<file path="src/rtl/multicycle_control_fsm.sv">
// Main control for a shared-memory multicycle RV32I datapath.
// Moore FSM with registered state-decoded controls; MemReady and BranchTaken
// gate the IRWrite/PCWrite strobes combinationally so FETCH and BRANCH
// complete in the cycle the condition arrives.
// Includes a memory-wait watchdog (MEM_TIMEOUT = 0 disables it) and a
// retired-instruction counter.
// Optional build macro ILLEGAL_TRAP_EN: unrecognised opcodes trap into a
// sticky TRAP state and raise IllegalInstr. Without it they retire as NOPs
// (no retire pulse) and the IllegalInstr port does not exist.
module multicycle_control_fsm #(
  parameter int MEM_TIMEOUT  = 16,
  parameter int TMO_CNT_W    = 8,
  parameter int RETIRE_CNT_W = 32
) (
  input  logic                    clk,
  input  logic                    rst_n,
  input  logic [6:0]              Op,
  input  logic                    MemReady,
  input  logic                    BranchTaken,
  output logic                    MemReq,
  output logic                    MemWrite,
  output logic                    AdrSrc,
  output logic                    IRWrite,
  output logic                    PCWrite,
  output logic                    RegWrite,
  output logic [1:0]              ResultSrc,
  output logic [1:0]              ALUSrcA,
  output logic [1:0]              ALUSrcB,
  output logic [1:0]              ALUOp,
  output logic [2:0]              ImmSrc,
  output logic                    InstrRetired,
  output logic [RETIRE_CNT_W-1:0] RetireCount,
`ifdef ILLEGAL_TRAP_EN
  output logic                    IllegalInstr,
`endif
  output logic                    MemFault
);

  localparam logic [6:0] OP_LOAD  = 7'b0000011;
  localparam logic [6:0] OP_STORE = 7'b0100011;
  localparam logic [6:0] OP_R     = 7'b0110011;
  localparam logic [6:0] OP_I     = 7'b0010011;
  localparam logic [6:0] OP_JAL   = 7'b1101111;
  localparam logic [6:0] OP_JALR  = 7'b1100111;
  localparam logic [6:0] OP_BR    = 7'b1100011;
  localparam logic [6:0] OP_LUI   = 7'b0110111;
  localparam logic [6:0] OP_AUIPC = 7'b0010111;

  localparam bit                   WD_EN    = (MEM_TIMEOUT > 0);
  localparam logic [TMO_CNT_W-1:0] TMO_LAST = TMO_CNT_W'(WD_EN ? MEM_TIMEOUT - 1 : 0);

  typedef enum logic [4:0] {
    IDLE, FETCH, DECODE, MEMADR, MEMREAD, MEMWB, MEMWRITE,
    EXECR, EXECI, LUI, AUIPC, ALUWB, JAL, JALR_TGT, JALR_JUMP,
    BRANCH, FAULT, TRAP
  } state_t;

  // Registered control word; pc_fetch is qualified by MemReady, branch by BranchTaken.
  typedef struct packed {
    logic       mem_req;
    logic       mem_write;
    logic       adr_src;
    logic       ir_write;
    logic       pc_fetch;
    logic       pc_update;
    logic       branch;
    logic       reg_write;
    logic [1:0] result_src;
    logic [1:0] alu_src_a;
    logic [1:0] alu_src_b;
    logic [1:0] alu_op;
    logic       imm_en;
  } ctl_t;

  state_t               state, nxt;
  ctl_t                 ctl;
  logic [TMO_CNT_W-1:0] tmo_cnt;
  logic                 timeout;
  logic                 mem_wait;
  logic                 retire_nxt;
  logic [2:0]           imm_dec;
  logic                 fault_q;
`ifdef ILLEGAL_TRAP_EN
  logic                 illegal_q;
`endif

  function automatic ctl_t decode(input state_t s);
    ctl_t c;
    c = '0;
    c.imm_en = !(s inside {IDLE, FAULT, TRAP});
    case (s)
      FETCH: begin
        c.mem_req = 1'b1; c.ir_write = 1'b1; c.pc_fetch = 1'b1;
        c.result_src = 2'b10; c.alu_src_b = 2'b10;
      end
      DECODE:    begin c.alu_src_a = 2'b01; c.alu_src_b = 2'b01; end
      MEMADR:    begin c.alu_src_a = 2'b10; c.alu_src_b = 2'b01; end
      MEMREAD:   begin c.mem_req = 1'b1; c.adr_src = 1'b1; end
      MEMWB:     begin c.result_src = 2'b01; c.reg_write = 1'b1; end
      MEMWRITE:  begin c.mem_req = 1'b1; c.mem_write = 1'b1; c.adr_src = 1'b1; end
      EXECR:     begin c.alu_src_a = 2'b10; c.alu_op = 2'b10; end
      EXECI:     begin c.alu_src_a = 2'b10; c.alu_src_b = 2'b01; c.alu_op = 2'b10; end
      LUI:       begin c.alu_src_b = 2'b01; c.alu_op = 2'b11; end
      AUIPC:     begin c.alu_src_a = 2'b01; c.alu_src_b = 2'b01; end
      ALUWB:     begin c.reg_write = 1'b1; end
      JAL, JALR_JUMP: begin
        c.pc_update = 1'b1; c.alu_src_a = 2'b01; c.alu_src_b = 2'b10;
      end
      JALR_TGT:  begin c.alu_src_a = 2'b10; c.alu_src_b = 2'b01; end
      BRANCH:    begin c.branch = 1'b1; c.alu_src_a = 2'b10; c.alu_op = 2'b01; end
      default:   ;
    endcase
    return c;
  endfunction

  // Next-state selection, including watchdog expiry in the memory-wait states.
  always_comb begin
    mem_wait = state inside {FETCH, MEMREAD, MEMWRITE};
    timeout  = WD_EN && mem_wait && !MemReady && (tmo_cnt == TMO_LAST);
    nxt      = state;
    case (state)
      IDLE:     nxt = FETCH;
      FETCH:    if (MemReady) nxt = DECODE; else if (timeout) nxt = FAULT;
      DECODE: begin
        case (Op)
          OP_LOAD, OP_STORE: nxt = MEMADR;
          OP_R:              nxt = EXECR;
          OP_I:              nxt = EXECI;
          OP_JAL:            nxt = JAL;
          OP_JALR:           nxt = JALR_TGT;
          OP_BR:             nxt = BRANCH;
          OP_LUI:            nxt = LUI;
          OP_AUIPC:          nxt = AUIPC;
`ifdef ILLEGAL_TRAP_EN
          default:           nxt = TRAP;
`else
          default:           nxt = FETCH;
`endif
        endcase
      end
      MEMADR:   nxt = (Op == OP_STORE) ? MEMWRITE : MEMREAD;
      MEMREAD:  if (MemReady) nxt = MEMWB; else if (timeout) nxt = FAULT;
      MEMWB:    nxt = FETCH;
      MEMWRITE: if (MemReady) nxt = FETCH; else if (timeout) nxt = FAULT;
      EXECR, EXECI, LUI, AUIPC, JAL, JALR_JUMP: nxt = ALUWB;
      ALUWB:    nxt = FETCH;
      JALR_TGT: nxt = JALR_JUMP;
      BRANCH:   nxt = FETCH;
      FAULT:    nxt = FAULT;
      TRAP:     nxt = TRAP;
      default:  nxt = IDLE;
    endcase
    retire_nxt = (nxt == FETCH) && (state inside {MEMWB, MEMWRITE, ALUWB, BRANCH});
  end

  // Immediate format follows the opcode in every active state.
  always_comb begin
    case (Op)
      OP_LOAD, OP_I, OP_JALR: imm_dec = 3'b000;
      OP_STORE:               imm_dec = 3'b001;
      OP_BR:                  imm_dec = 3'b010;
      OP_JAL:                 imm_dec = 3'b011;
      OP_LUI, OP_AUIPC:       imm_dec = 3'b100;
      default:                imm_dec = 3'b000;
    endcase
  end

  // State, registered controls, watchdog, retire counter and sticky flags.
  always_ff @(posedge clk or negedge rst_n) begin
    if (!rst_n) begin
      state        <= IDLE;
      ctl          <= '0;
      tmo_cnt      <= '0;
      InstrRetired <= 1'b0;
      RetireCount  <= '0;
      fault_q      <= 1'b0;
`ifdef ILLEGAL_TRAP_EN
      illegal_q    <= 1'b0;
`endif
    end else begin
      state        <= nxt;
      ctl          <= decode(nxt);
      InstrRetired <= retire_nxt;
      if (retire_nxt) RetireCount <= RetireCount + 1'b1;
      if (nxt != state && (nxt inside {FETCH, MEMREAD, MEMWRITE}))
        tmo_cnt <= '0;
      else if (mem_wait && !MemReady)
        tmo_cnt <= tmo_cnt + 1'b1;
      if (nxt == FAULT) fault_q <= 1'b1;
`ifdef ILLEGAL_TRAP_EN
      if (nxt == TRAP) illegal_q <= 1'b1;
`endif
    end
  end

  assign MemReq    = ctl.mem_req;
  assign MemWrite  = ctl.mem_write;
  assign AdrSrc    = ctl.adr_src;
  assign IRWrite   = ctl.ir_write & MemReady;
  assign PCWrite   = (ctl.pc_fetch & MemReady) | ctl.pc_update | (ctl.branch & BranchTaken);
  assign RegWrite  = ctl.reg_write;
  assign ResultSrc = ctl.result_src;
  assign ALUSrcA   = ctl.alu_src_a;
  assign ALUSrcB   = ctl.alu_src_b;
  assign ALUOp     = ctl.alu_op;
  assign ImmSrc    = ctl.imm_en ? imm_dec : 3'b000;
  assign MemFault  = fault_q;
`ifdef ILLEGAL_TRAP_EN
  assign IllegalInstr = illegal_q;
`endif

endmodule

</file>
<file path="config.mk">
export PLATFORM = ihp-sg13g2
export DESIGN_NAME = multicycle_control_fsm
export DESIGN_NICKNAME = d
export VERILOG_FILES = /design/src/rtl/multicycle_control_fsm.sv
export SDC_FILE = /design/constraint.sdc
export NUM_CORES = 1
export LEC_CHECK = 0
export ABC_AREA = 0
export BUFFER_PORTS_ARGS = -buffer_cell sg13g2_buf_2
export CORE_MARGIN = 20
export CORE_UTILIZATION = 55
export DETAILED_ROUTE_END_ITERATION = 10
export PLACE_DENSITY = 0.91
export SETUP_SLACK_MARGIN = 0.2
export SLEW_MARGIN = 20
export SYNTH_ARGS = -nofsm -noshare
export SYNTH_HDL_FRONTEND = slang
export SYNTH_SLANG_ARGS = --single-unit
</file>
<file path="constraint.sdc">
create_clock -name clk -period 5.2 [get_ports clk]
set_clock_uncertainty 0.2 [all_clocks]
set_input_delay 0 -clock clk [delete_from_list [all_inputs] [get_ports clk]]
set_output_delay 0 -clock clk [all_outputs]
set_load 0.01 [all_outputs]
</file>
==> results.toml, run 1 <==
[setup_path]
required_ns = 5.19
timing.rr.start = "state[4]"
arrival_ns = 2.78
slowest_stage = "a22oi_1"
start_kind = "flop"
crit_path_max_incr_delay_ns = 0.51
r2r_slack_ns = 2.40
path_cells = "buf_1 -> or3_1 -> nor3_1 -> dlygate4sd3_1 -> a21oi_1 -> nand3_1 -> nor2_2 -> nand3_1 -> a22oi_1 -> nor2_2"
path_max_fanout = 8
path_class = "reg2reg"
cp_top_family = "simple AND/OR/NAND/NOR gates"
crit_buf_inv = 2
rr_endpoint = "tmo_cnt[7]"
r2r_cells = 10
end_kind = "flop"
critical_path_depth = 10

[floorplan]
core_area_sq_mm = 0.01073
dieHeight_um = 145.3
row_count = 27
die-area_sq_mm = 0.02111
fp.dieW_um = 145.3
ioPinCount = 62
initial_core_util_pct = 56.82
tap_cells = 0

[worst_hold_path]
hold_class = "in2out"
hp-start = "BranchTaken"
hold_depth = 4
min_to = "PCWrite"

[run]
drv_cap = 0

[pwr]
ir_worst_vdd_v = 0.004710
power.density_mw_per_mm2 = 211.0
p_leak_nw = 270.6

[global_routing]
grt_overflow_total = 0
grt_pass1_wl_um = 18120
grt_pass1_vias = 2933
grt_max_degree = 17
gr-usage-all-layers_pct = 7.451
grt_antenna_before_repair = 0

[placement]
place.gp.congestion = 0.5170
dp_cells = 423
numPortBuffers = 61
placed_area_sq_mm = 0.006595
dp_hpwl_um = 8581

[cells_and_area]
drive_above_1_share_pct = 22.44
final_cells = 450
nNetsFinal = 461
area_delta_synth_final_pct = 16.93
fillers = 517
design_area_sq_mm = 0.007129
multi_input_area_sq_mm = 0.002722
diodes = 0
register_area_sq_mm = 0.003037

[timing]
maxSlewHeadroom_pct = 77.41
rsz0062_at_grt = "no"
fmax_mhz = 357.5
tightestPinTransition_ns = 0.5665
layout_min_cycle_time_ns = 2.797
hold_viol = 0
drv_slew = 0
drv_fanout = 1
fin_crit_sh_pct = 53.79
setup_viol = 0
fin_tns_setup_ns = 0

[logic_synthesis]
synth_area_sq_mm = 0.006096
ys_types = 36
ys_ff_latch = 62
syn-num-nets = 373
syn_area_per_cell_sq_um = 16.84
synth_warnings = 1
syn-instance-count = 362
synth-seq-area-share_pct = 49.82

[drt]
metal2_length_um = 5981
wl_metal4_um = 321
metal3_wirelength_um = 5016
drt-total-wl_um = 11320
drtIter0Drc = 112
firstDrtPassIters = 4
drc = 0
final_antenna_net_count = 0
vias = 2850
wl_per_cell_um = 25.15
vias_per_cell = 6.333

[clock_tree]
clk_pin_slew_worst_paths_ns = 0.03
cts_buffers = 17
insertion_delay_ns = 0.33
postCtsSetupBuffers = 0
clock_sinks = 62
cts_max_path_buffers = 2
cts_max_level = 4
cts_root_buf = "buf_4"
cts_tree = "built"

[status]
status = "complete, but fails checks"
violations = "max-fanout violations"
cell type report:
| class | instances | area share [%] |
|---|---|---|
| Clock inverter | 2 | 0.1527 |
| Inverter | 24 | 1.934 |
| Clock buffer | 17 | 5.498 |
| Timing Repair Buffer | 89 | 11.63 |
| Multi-Input combinational cell | 256 | 38.18 |
| Sequential cell | 62 | 42.61 |
sequential cells by signal (all words and copies together), names as in the netlist:
register,count
ALUSrcB,2
AdrSrc,1
state,5
MemFault,1
RegWrite,1
RetireCount,32
ALUOp,2
ResultSrc,1
tmo_cnt,8
ctl,4
ALUSrcA,2
InstrRetired,1
MemWrite,1
MemReq,1
repair_timing:
| item | CTS | global route |
|---|---|---|
| hold buffers | 8 | 0 |
| hold endpoints to repair | 28 | 0 |
| gates resized for setup | 0 | 0 |
| endpoints found under the setup margin | 0 | 0 |
worst max-delay path by stage:
| stage | start | to | slack (ns) |
|---|---|---|---|
| 2_1_floorplan | state[1] | RetireCount[29] | 3.39 |
| 3_3_place_gp | state[4] | tmo_cnt[1] | 2.86 |
| 3_5_place_dp | state[4] | tmo_cnt[7] | 2.74 |
| 4_1_cts | state[4] | tmo_cnt[7] | 2.47 |
| 5_1_grt | state[4] | tmo_cnt[7] | 2.29 |
| 6_report | state[4] | tmo_cnt[7] | 2.40 |
synthesized netlist by cell type:
| master | instances | area [sq um] |
|---|---|---|
| inv_2 | 1 | 7.258 |
| buf_4 | 2 | 29.03 |
| nand2b_1 | 18 | 163.3 |
| or3_1 | 4 | 50.80 |
| nand2_2 | 2 | 21.77 |
| a22oi_1 | 5 | 54.24 |
| nor3_1 | 13 | 117.9 |
| a21o_1 | 2 | 25.40 |
| nor4_2 | 6 | 130.6 |
| and2_1 | 11 | 99.79 |
| or2_1 | 1 | 9.072 |
| nor2b_1 | 7 | 63.50 |
| xor2_1 | 13 | 188.7 |
| nand3b_1 | 4 | 50.80 |
| dfrbpq_1 | 62 | 3037 |
| a221oi_1 | 5 | 72.58 |
| nand4_1 | 11 | 119.8 |
| or4_1 | 2 | 29.03 |
| o21ai_1 | 11 | 99.79 |
| buf_2 | 4 | 36.29 |
| a21oi_1 | 7 | 63.50 |
| and2_2 | 2 | 21.77 |
| inv_4 | 1 | 10.89 |
| xnor2_1 | 28 | 406.4 |
| buf_1 | 12 | 87.09 |
| and3_1 | 2 | 25.40 |
| nand2_1 | 24 | 174.2 |
| a21oi_2 | 2 | 29.03 |
| inv_1 | 22 | 119.8 |
| and4_1 | 2 | 29.03 |
| mux2_1 | 3 | 54.43 |
| buf_8 | 2 | 47.17 |
| nor2_1 | 30 | 217.7 |
| nor2_2 | 9 | 97.98 |
| nand3_1 | 24 | 217.7 |
| nor4_1 | 8 | 87.09 |
placed cells by master (no fill, tap or decap), types with 3 or more instances in the layout:
cell type	count
nor4_1	8
or3_1	4
dlygate4sd3_1	8
mux2_1	3
nor3_1	13
buf_8	16
a221oi_1	5
and2_1	11
buf_1	20
nand4_1	11
nand3_1	24
o21ai_1	11
xor2_1	13
buf_2	61
nor2_1	30
a22oi_1	5
xnor2_1	28
nor2b_1	7
nor2_2	9
dfrbpq_1	62
nor4_2	6
nand2b_1	18
nand3b_1	4
nand2_1	24
inv_1	24
a21oi_1	7
kinds of logic (layout without fill, tap and decap cells):
| group | count (synthesis) | after routing | synth area share, % |
|---|---|---|---|
| AND/OR/NAND/NOR | 180 | 180 | 28.33 |
| buffers and inverters | 44 | 132 | 5.536 |
| AO/OA/AOI/OAI | 32 | 32 | 5.652 |
| XOR/XNOR | 41 | 41 | 9.762 |
| multiplexers | 3 | 3 | 0.8929 |
| flip-flops | 62 | 62 | 49.82 |
per-stage QoR:
step	power [mW]	hold WS (ns)	worst slack (ns)	util [%]
floorplan	1.055	-0.1222	3.388	-
global placement	1.127	-0.02661	2.862	61.47
detailed placement	1.141	-0.02346	2.739	61.47
CTS	1.507	0.04173	2.469	66.45
global route	1.570	0.06492	2.289	66.45
finish	1.505	0.03788	2.403	66.45
metal layers:
layer   part of all wire [%]  track usage [%]
Metal2                    53            18.97
Metal4                   2.8          0.08692
Metal3                    44            11.66
Metal5                     0                0
power by group:
| group | internal (mW) | switching (mW) | total [mW] |
|---|---|---|---|
| clock | 0.232 | 0.126 | 0.359 |
| combinational | 0.146 | 0.236 | 0.383 |
| sequential | 0.733 | 0.0296 | 0.763 |
worst register-to-register path, delay by kind of cell, from the launching register on:
family,cells,stage delay (ns)
simple gates,6,1.05
buf+inv,2,0.57
flops,1,0.23
compound gates,2,0.61
Power figures use the tool's default switching activity.
==> run 2, diff against run 1 <==
--- a/config.mk
+++ b/config.mk
@@ -8,9 +8,9 @@
 export ABC_AREA = 0
 export BUFFER_PORTS_ARGS = -buffer_cell sg13g2_buf_2
 export CORE_MARGIN = 20
-export CORE_UTILIZATION = 55
+export CORE_UTILIZATION = 51
 export DETAILED_ROUTE_END_ITERATION = 10
-export PLACE_DENSITY = 0.91
+export PLACE_DENSITY = 0.89
 export SETUP_SLACK_MARGIN = 0.2
 export SLEW_MARGIN = 20
 export SYNTH_ARGS = -nofsm -noshare
==> constraint.sdc (replaced) <==
create_clock -name clk -period 2.35 [get_ports clk]
set_clock_uncertainty 0.2 [all_clocks]
set_input_delay 0 -clock clk [delete_from_list [all_inputs] [get_ports clk]]
set_output_delay 0 -clock clk [all_outputs]
set_load 0.01 [all_outputs]
==> run 2 against run 1 <==
  * The flow still finishes with violations (max-fanout violations)
  * Register-to-register slack worse by 2.1 ns
  * Critical path type unchanged
  * Wire length is 6.3% higher
  * Sequential power increased by 120%
  * Highest routed layer is now Metal5
  * First-iteration DRC count rose by 72%
==> results.toml, run 2 (synthesized netlist as in run 1, its figures left out) <==
[status]
status = "complete, but fails checks"
violations = "max-fanout violations"

[pwr]
clkPwrFrac_pct = 23.5
p_switching_uw = 909.1
comb_power_share_pct = 27.1
pwr-share-seq_pct = 49.5
internal_power_mw = 2.496
netSwitchingFraction_pct = 26.69
p_leak_nw = 317.2
power.density_mw_per_mm2 = 469.8
ir_worst_vdd_v = 0.005566

[timing]
rsz0062_at_grt = "yes"
drv_slew = 0
fin_crit_sh_pct = 88.69
layout_min_cycle_time_ns = 2.084
tightestPinTransition_ns = 0.2744
setup_viol = 0
maxSlewHeadroom_pct = 89.06
drv_fanout = 1
fin_tns_setup_ns = 0
fmax_mhz = 479.8
hold_viol = 0
worst_slack_ns = 0.2659

[drt]
drc = 0
firstDrtPassIters = 4
final_antenna_net_count = 0
drt-total-wl_um = 12030
wl_per_cell_um = 25.86
vias = 2914
vias_per_cell = 6.267
drtIter0Drc = 193

[placement]
dp_cells = 427
place.gp.congestion = 0.5028
numPortBuffers = 61
dp_hpwl_um = 9232
preCtsSetupSlack_ns = 0.1436

[cells_and_area]
layout_commonest_cell = "buf_2"
area_delta_synth_final_pct = 18.90
diodes = 0
regMostFlops = "RetireCount"
drive_above_1_share_pct = 23.01
largest_register_ffs = 32
reg_top3 = "RetireCount (32), tmo_cnt (8), state (5)"
nNetsFinal = 476
most-common-layout-cells = "buf_2, dfrbpq_1, buf_1, nor2_1, xnor2_1"
final_cells = 465

[floorplan]
fp.dieW_um = 149.3
dieHeight_um = 149.3
ioPinCount = 62
initial_core_util_pct = 52.86
die-area_sq_mm = 0.02230
tap_cells = 0
core_area_sq_mm = 0.01153
row_count = 28

[setup_path]
arrival_ns = 2.09
crit_path_max_incr_delay_ns = 0.25
slowest_stage = "nand3_1"
path_class = "reg2reg"
path_cells = "buf_1 -> nor2b_1 -> mux2_1 -> a22oi_1 -> o21ai_1 -> nor4_2 -> nand3_1 -> a22oi_1 -> buf_2 -> nor2_2"
path_max_fanout = 8
end_kind = "flop"
cp_common_cell = "a22oi_1"
crit_buf_inv = 2
required_ns = 2.36
cp_top_family = "simple AND/OR/NAND/NOR gates"
start_kind = "flop"

[worst_hold_path]
hold_class = "in2out"

[clock_tree]
insertion_delay_ns = 0.33
cts_max_level = 4
cts_tree = "built"
cts_root_buf = "buf_4"
cts_buffers = 17
clk_pin_slew_worst_paths_ns = 0.03
cts_max_path_buffers = 2
clock_sinks = 62

[global_routing]
grt_antenna_before_repair = 0
grt_overflow_total = 0
grt_max_degree = 17
gr-usage-all-layers_pct = 7.345
grt_pass1_vias = 2840
grt_pass1_wl_um = 18290

[run]
drv_cap = 0
run 2: cell types whose count changed in the layout (fill, tap and decap cells not counted), sizes merged:
cell	delta
dlygate4sd3	-2
buf	+17
run 2: final timing paths:
kind	slack, ns	cells after the start	startpoint	to
max	0.27	10	state[3]	tmo_cnt[1]
min	0.03	4	BranchTaken	PCWrite
max reg2reg	0.27	10	state[3]	tmo_cnt[1]
min reg2reg	0.08	1	RetireCount[31]	RetireCount[31]
max in group asynchronous	1.30	5	rst_n	tmo_cnt[5]
min in group asynchronous	0.06	2	rst_n	RetireCount[31]
run 2: cell type report:
cell class	instances	area [sq um]
sequential	62	3037
clock buffer	17	391.9
timing repair buffer	104	932.6
multi-input combinational	256	2738
clock inverter	2	10.89
fill	555	4284
inverter	24	137.9
run 2: layer usage:
layer   wire (um)  track usage (%)
Metal4        731           0.1053
Metal3       4933            10.59
Metal2       6356            19.84
Metal5          5                0
run 2: power groups by stage:
stage | combinational, mW | sequential, mW | clock (mW)
after floorplan | 0.643 | 1.69 | 0
after global placement | 0.828 | 1.69 | 0
after detailed placement | 0.864 | 1.70 | 0
after CTS | 0.878 | 1.68 | 0.814
after global routing | 0.996 | 1.69 | 0.855
final | 0.922 | 1.68 | 0.799
run 2: per-stage QoR:
stage          hold slack [ns]  total power, mW  instance area (sq um)  util [%]
6_report               0.02895            3.406                   7249     62.85
5_1_grt                0.05659            3.543                   7249     62.85
4_1_cts                0.03947            3.375                   7180     62.26
3_5_place_dp           0.02935            2.561                   6626     57.46
3_3_place_gp           0.01877            2.519                   6626     57.46
2_1_floorplan          -0.1222            2.334                   6096         -
run 2: tightest hold or removal path: stages:
cell and delay, ns:
buf_2 0.05, a21oi_1 0.06, nand2b_1 0.04, buf_2 0.08
run 2: repair_timing:
item,4_1_cts,5_1_grt
setup buffers,6,7
hold endpoints to repair,37,0
pin swaps,2,5
resized for setup,0,2
hold buffers,6,0
cloned,0,0
setup endpoints to repair,6,27
==> run 3, diff against run 2 <==
--- a/config.mk
+++ b/config.mk
@@ -11,6 +11,7 @@
 export CORE_UTILIZATION = 51
 export DETAILED_ROUTE_END_ITERATION = 10
 export PLACE_DENSITY = 0.89
+export REMOVE_ABC_BUFFERS = 1
 export SETUP_SLACK_MARGIN = 0.2
 export SLEW_MARGIN = 20
 export SYNTH_ARGS = -nofsm -noshare
==> run 3 against run 2 <==
  * The flow still finishes with violations (max-fanout violations)
  * Die area unchanged
  * Register-to-register slack worse by 0.03 ns
  * Sequential cell count did not move
  * Utilization grew 0.44 points
  * Power hardly changed
  * Sequential share of layout area is 0.29 points lower
  * Hold slack worse by 0.00058 ns
  * Clock power is essentially flat
  * Largest power group unchanged
  * Highest routed layer unchanged
==> results.toml, run 3 (synthesized netlist as in run 1, its figures left out) <==
[placement]
preCtsSetupSlack_ns = 0.2333
numPortBuffers = 61
place.gp.congestion = 0.5069
dp_hpwl_um = 8601
dp_cells = 428

[timing]
rsz0062_at_grt = "no"
drv_slew = 0
worst_slack_ns = 0.2398
fin_crit_sh_pct = 89.79
layout_min_cycle_time_ns = 2.110
hold_viol = 0
maxSlewHeadroom_pct = 88.72
fmax_mhz = 473.9
tightestPinTransition_ns = 0.2828
setup_viol = 0
drv_fanout = 1
fin_tns_setup_ns = 0

[floorplan]
dieHeight_um = 149.3
die-area_sq_mm = 0.02230
row_count = 28
ioPinCount = 62
core_area_sq_mm = 0.01153
tap_cells = 0
initial_core_util_pct = 52.86
fp.dieW_um = 149.3

[drt]
vias_per_cell = 6.299
firstDrtPassIters = 4
final_antenna_net_count = 0
vias = 2967
drt-total-wl_um = 11680
wl_per_cell_um = 24.80
drc = 0
drtIter0Drc = 132

[cells_and_area]
largest_register_ffs = 32
regMostFlops = "RetireCount"
layout_commonest_cell = "buf_2"
most-common-layout-cells = "buf_2, dfrbpq_1, buf_1, nor2_1, xnor2_1"
final_cells = 471
drive_above_1_share_pct = 23.78
diodes = 0
nNetsFinal = 482
reg_top3 = "RetireCount (32), tmo_cnt (8), state (5)"
area_delta_synth_final_pct = 19.73

[pwr]
ir_worst_vdd_v = 0.005909
power.density_mw_per_mm2 = 466.6
p_leak_nw = 314.1

[run]
drv_cap = 0

[global_routing]
grt_antenna_before_repair = 0
gr-usage-all-layers_pct = 7.094
grt_pass1_vias = 2912
grt_pass1_wl_um = 17960
grt_max_degree = 17
grt_overflow_total = 0

[clock_tree]
cts_buffers = 17
cts_max_level = 4
clk_pin_slew_worst_paths_ns = 0.03
cts_tree = "built"
clock_sinks = 62
cts_root_buf = "buf_4"
cts_max_path_buffers = 2
insertion_delay_ns = 0.33

[status]
status = "complete, but fails checks"
violations = "max-fanout violations"

[setup_path]
path_class = "reg2reg"
end_kind = "flop"
arrival_ns = 2.11
required_ns = 2.35
path_max_fanout = 8
start_kind = "flop"

[worst_hold_path]
hold_class = "in2out"
run 3: cell types whose count changed in the layout (fill, tap and decap cells not counted):
cell	before	now
buf_1	33	36
buf_2	64	67
mux2_1	3	2
mux2_2	0	1
nand2b_1	17	18
nand2b_2	1	0
nor2b_1	7	6
nor2b_2	0	1
or2_1	1	0
or2_2	0	1
run 3: where the power goes:
part,switching (mW),total [mW],internal [mW]
Clock,0.283,0.797,0.514
Combinational,0.555,0.926,0.372
Sequential,0.0608,1.68,1.62
run 3: worst max-delay path, stage by stage, from the launching register on:
cell      delay [ns]
dfrbpq_1        0.23
buf_2           0.15
inv_1           0.09
mux2_2          0.17
nand3_1         0.11
buf_1           0.10
o21ai_1         0.14
buf_1           0.12
nor4_2          0.22
nand3_1         0.21
nor3_1          0.14
xor2_1          0.13
run 3: path summary, 6_finish.rpt:
| path | startpoint | endpoint | slack (ns) | depth (start not counted) |
|---|---|---|---|---|
| min reg2reg | RetireCount[31] | RetireCount[31] | 0.08 | 1 |
| max reg2reg | state[0] | RetireCount[31] | 0.24 | 11 |
| max | state[0] | RetireCount[31] | 0.24 | 11 |
| max in group asynchronous | rst_n | AdrSrc | 1.24 | 5 |
| min | BranchTaken | PCWrite | 0.03 | 4 |
| min in group asynchronous | rst_n | RetireCount[5] | 0.05 | 2 |
run 3: what timing repair did:
action	in CTS	in global routing
pin swaps	2	7
gates resized for setup	0	7
hold endpoints to repair	29	0
endpoints found under the setup margin	2	24
setup buffers	5	13
hold buffers	6	0
run 3: final cells by class:
class,count,area (sq um)
fillers,568,4233
clock inverters,2,10.89
flip-flops and latches,62,3037
clock buffers,17,391.9
repair buffers,110,981.6
multi-input cells,256,2740
inverters,24,137.9
run 3: per-stage QoR:
stage	hold slack, ns	util, %	instance area, sq um	power, mW
floorplan	-0.1238	-	5897	2.245
global placement	0.01736	57.54	6635	2.523
detailed placement	0.02166	57.54	6635	2.545
CTS	0.02835	62.26	7180	3.355
global route	0.04466	63.29	7299	3.537
finish	0.02837	63.29	7299	3.406
run 3: routing by layer:
| layer | vias to the layer above | GRT usage, % | routed length, um | part of all wire, % |
|---|---|---|---|---|
| Metal4 | 2 | 0.1475 | 716 | 6.1 |
| Metal3 | 136 | 10.91 | 4799 | 41 |
| Metal2 | 1342 | 18.22 | 6147 | 53 |
| Metal5 | - | 0 | 17 | 0.15 |
| Metal1 | 1487 | - | - | - |
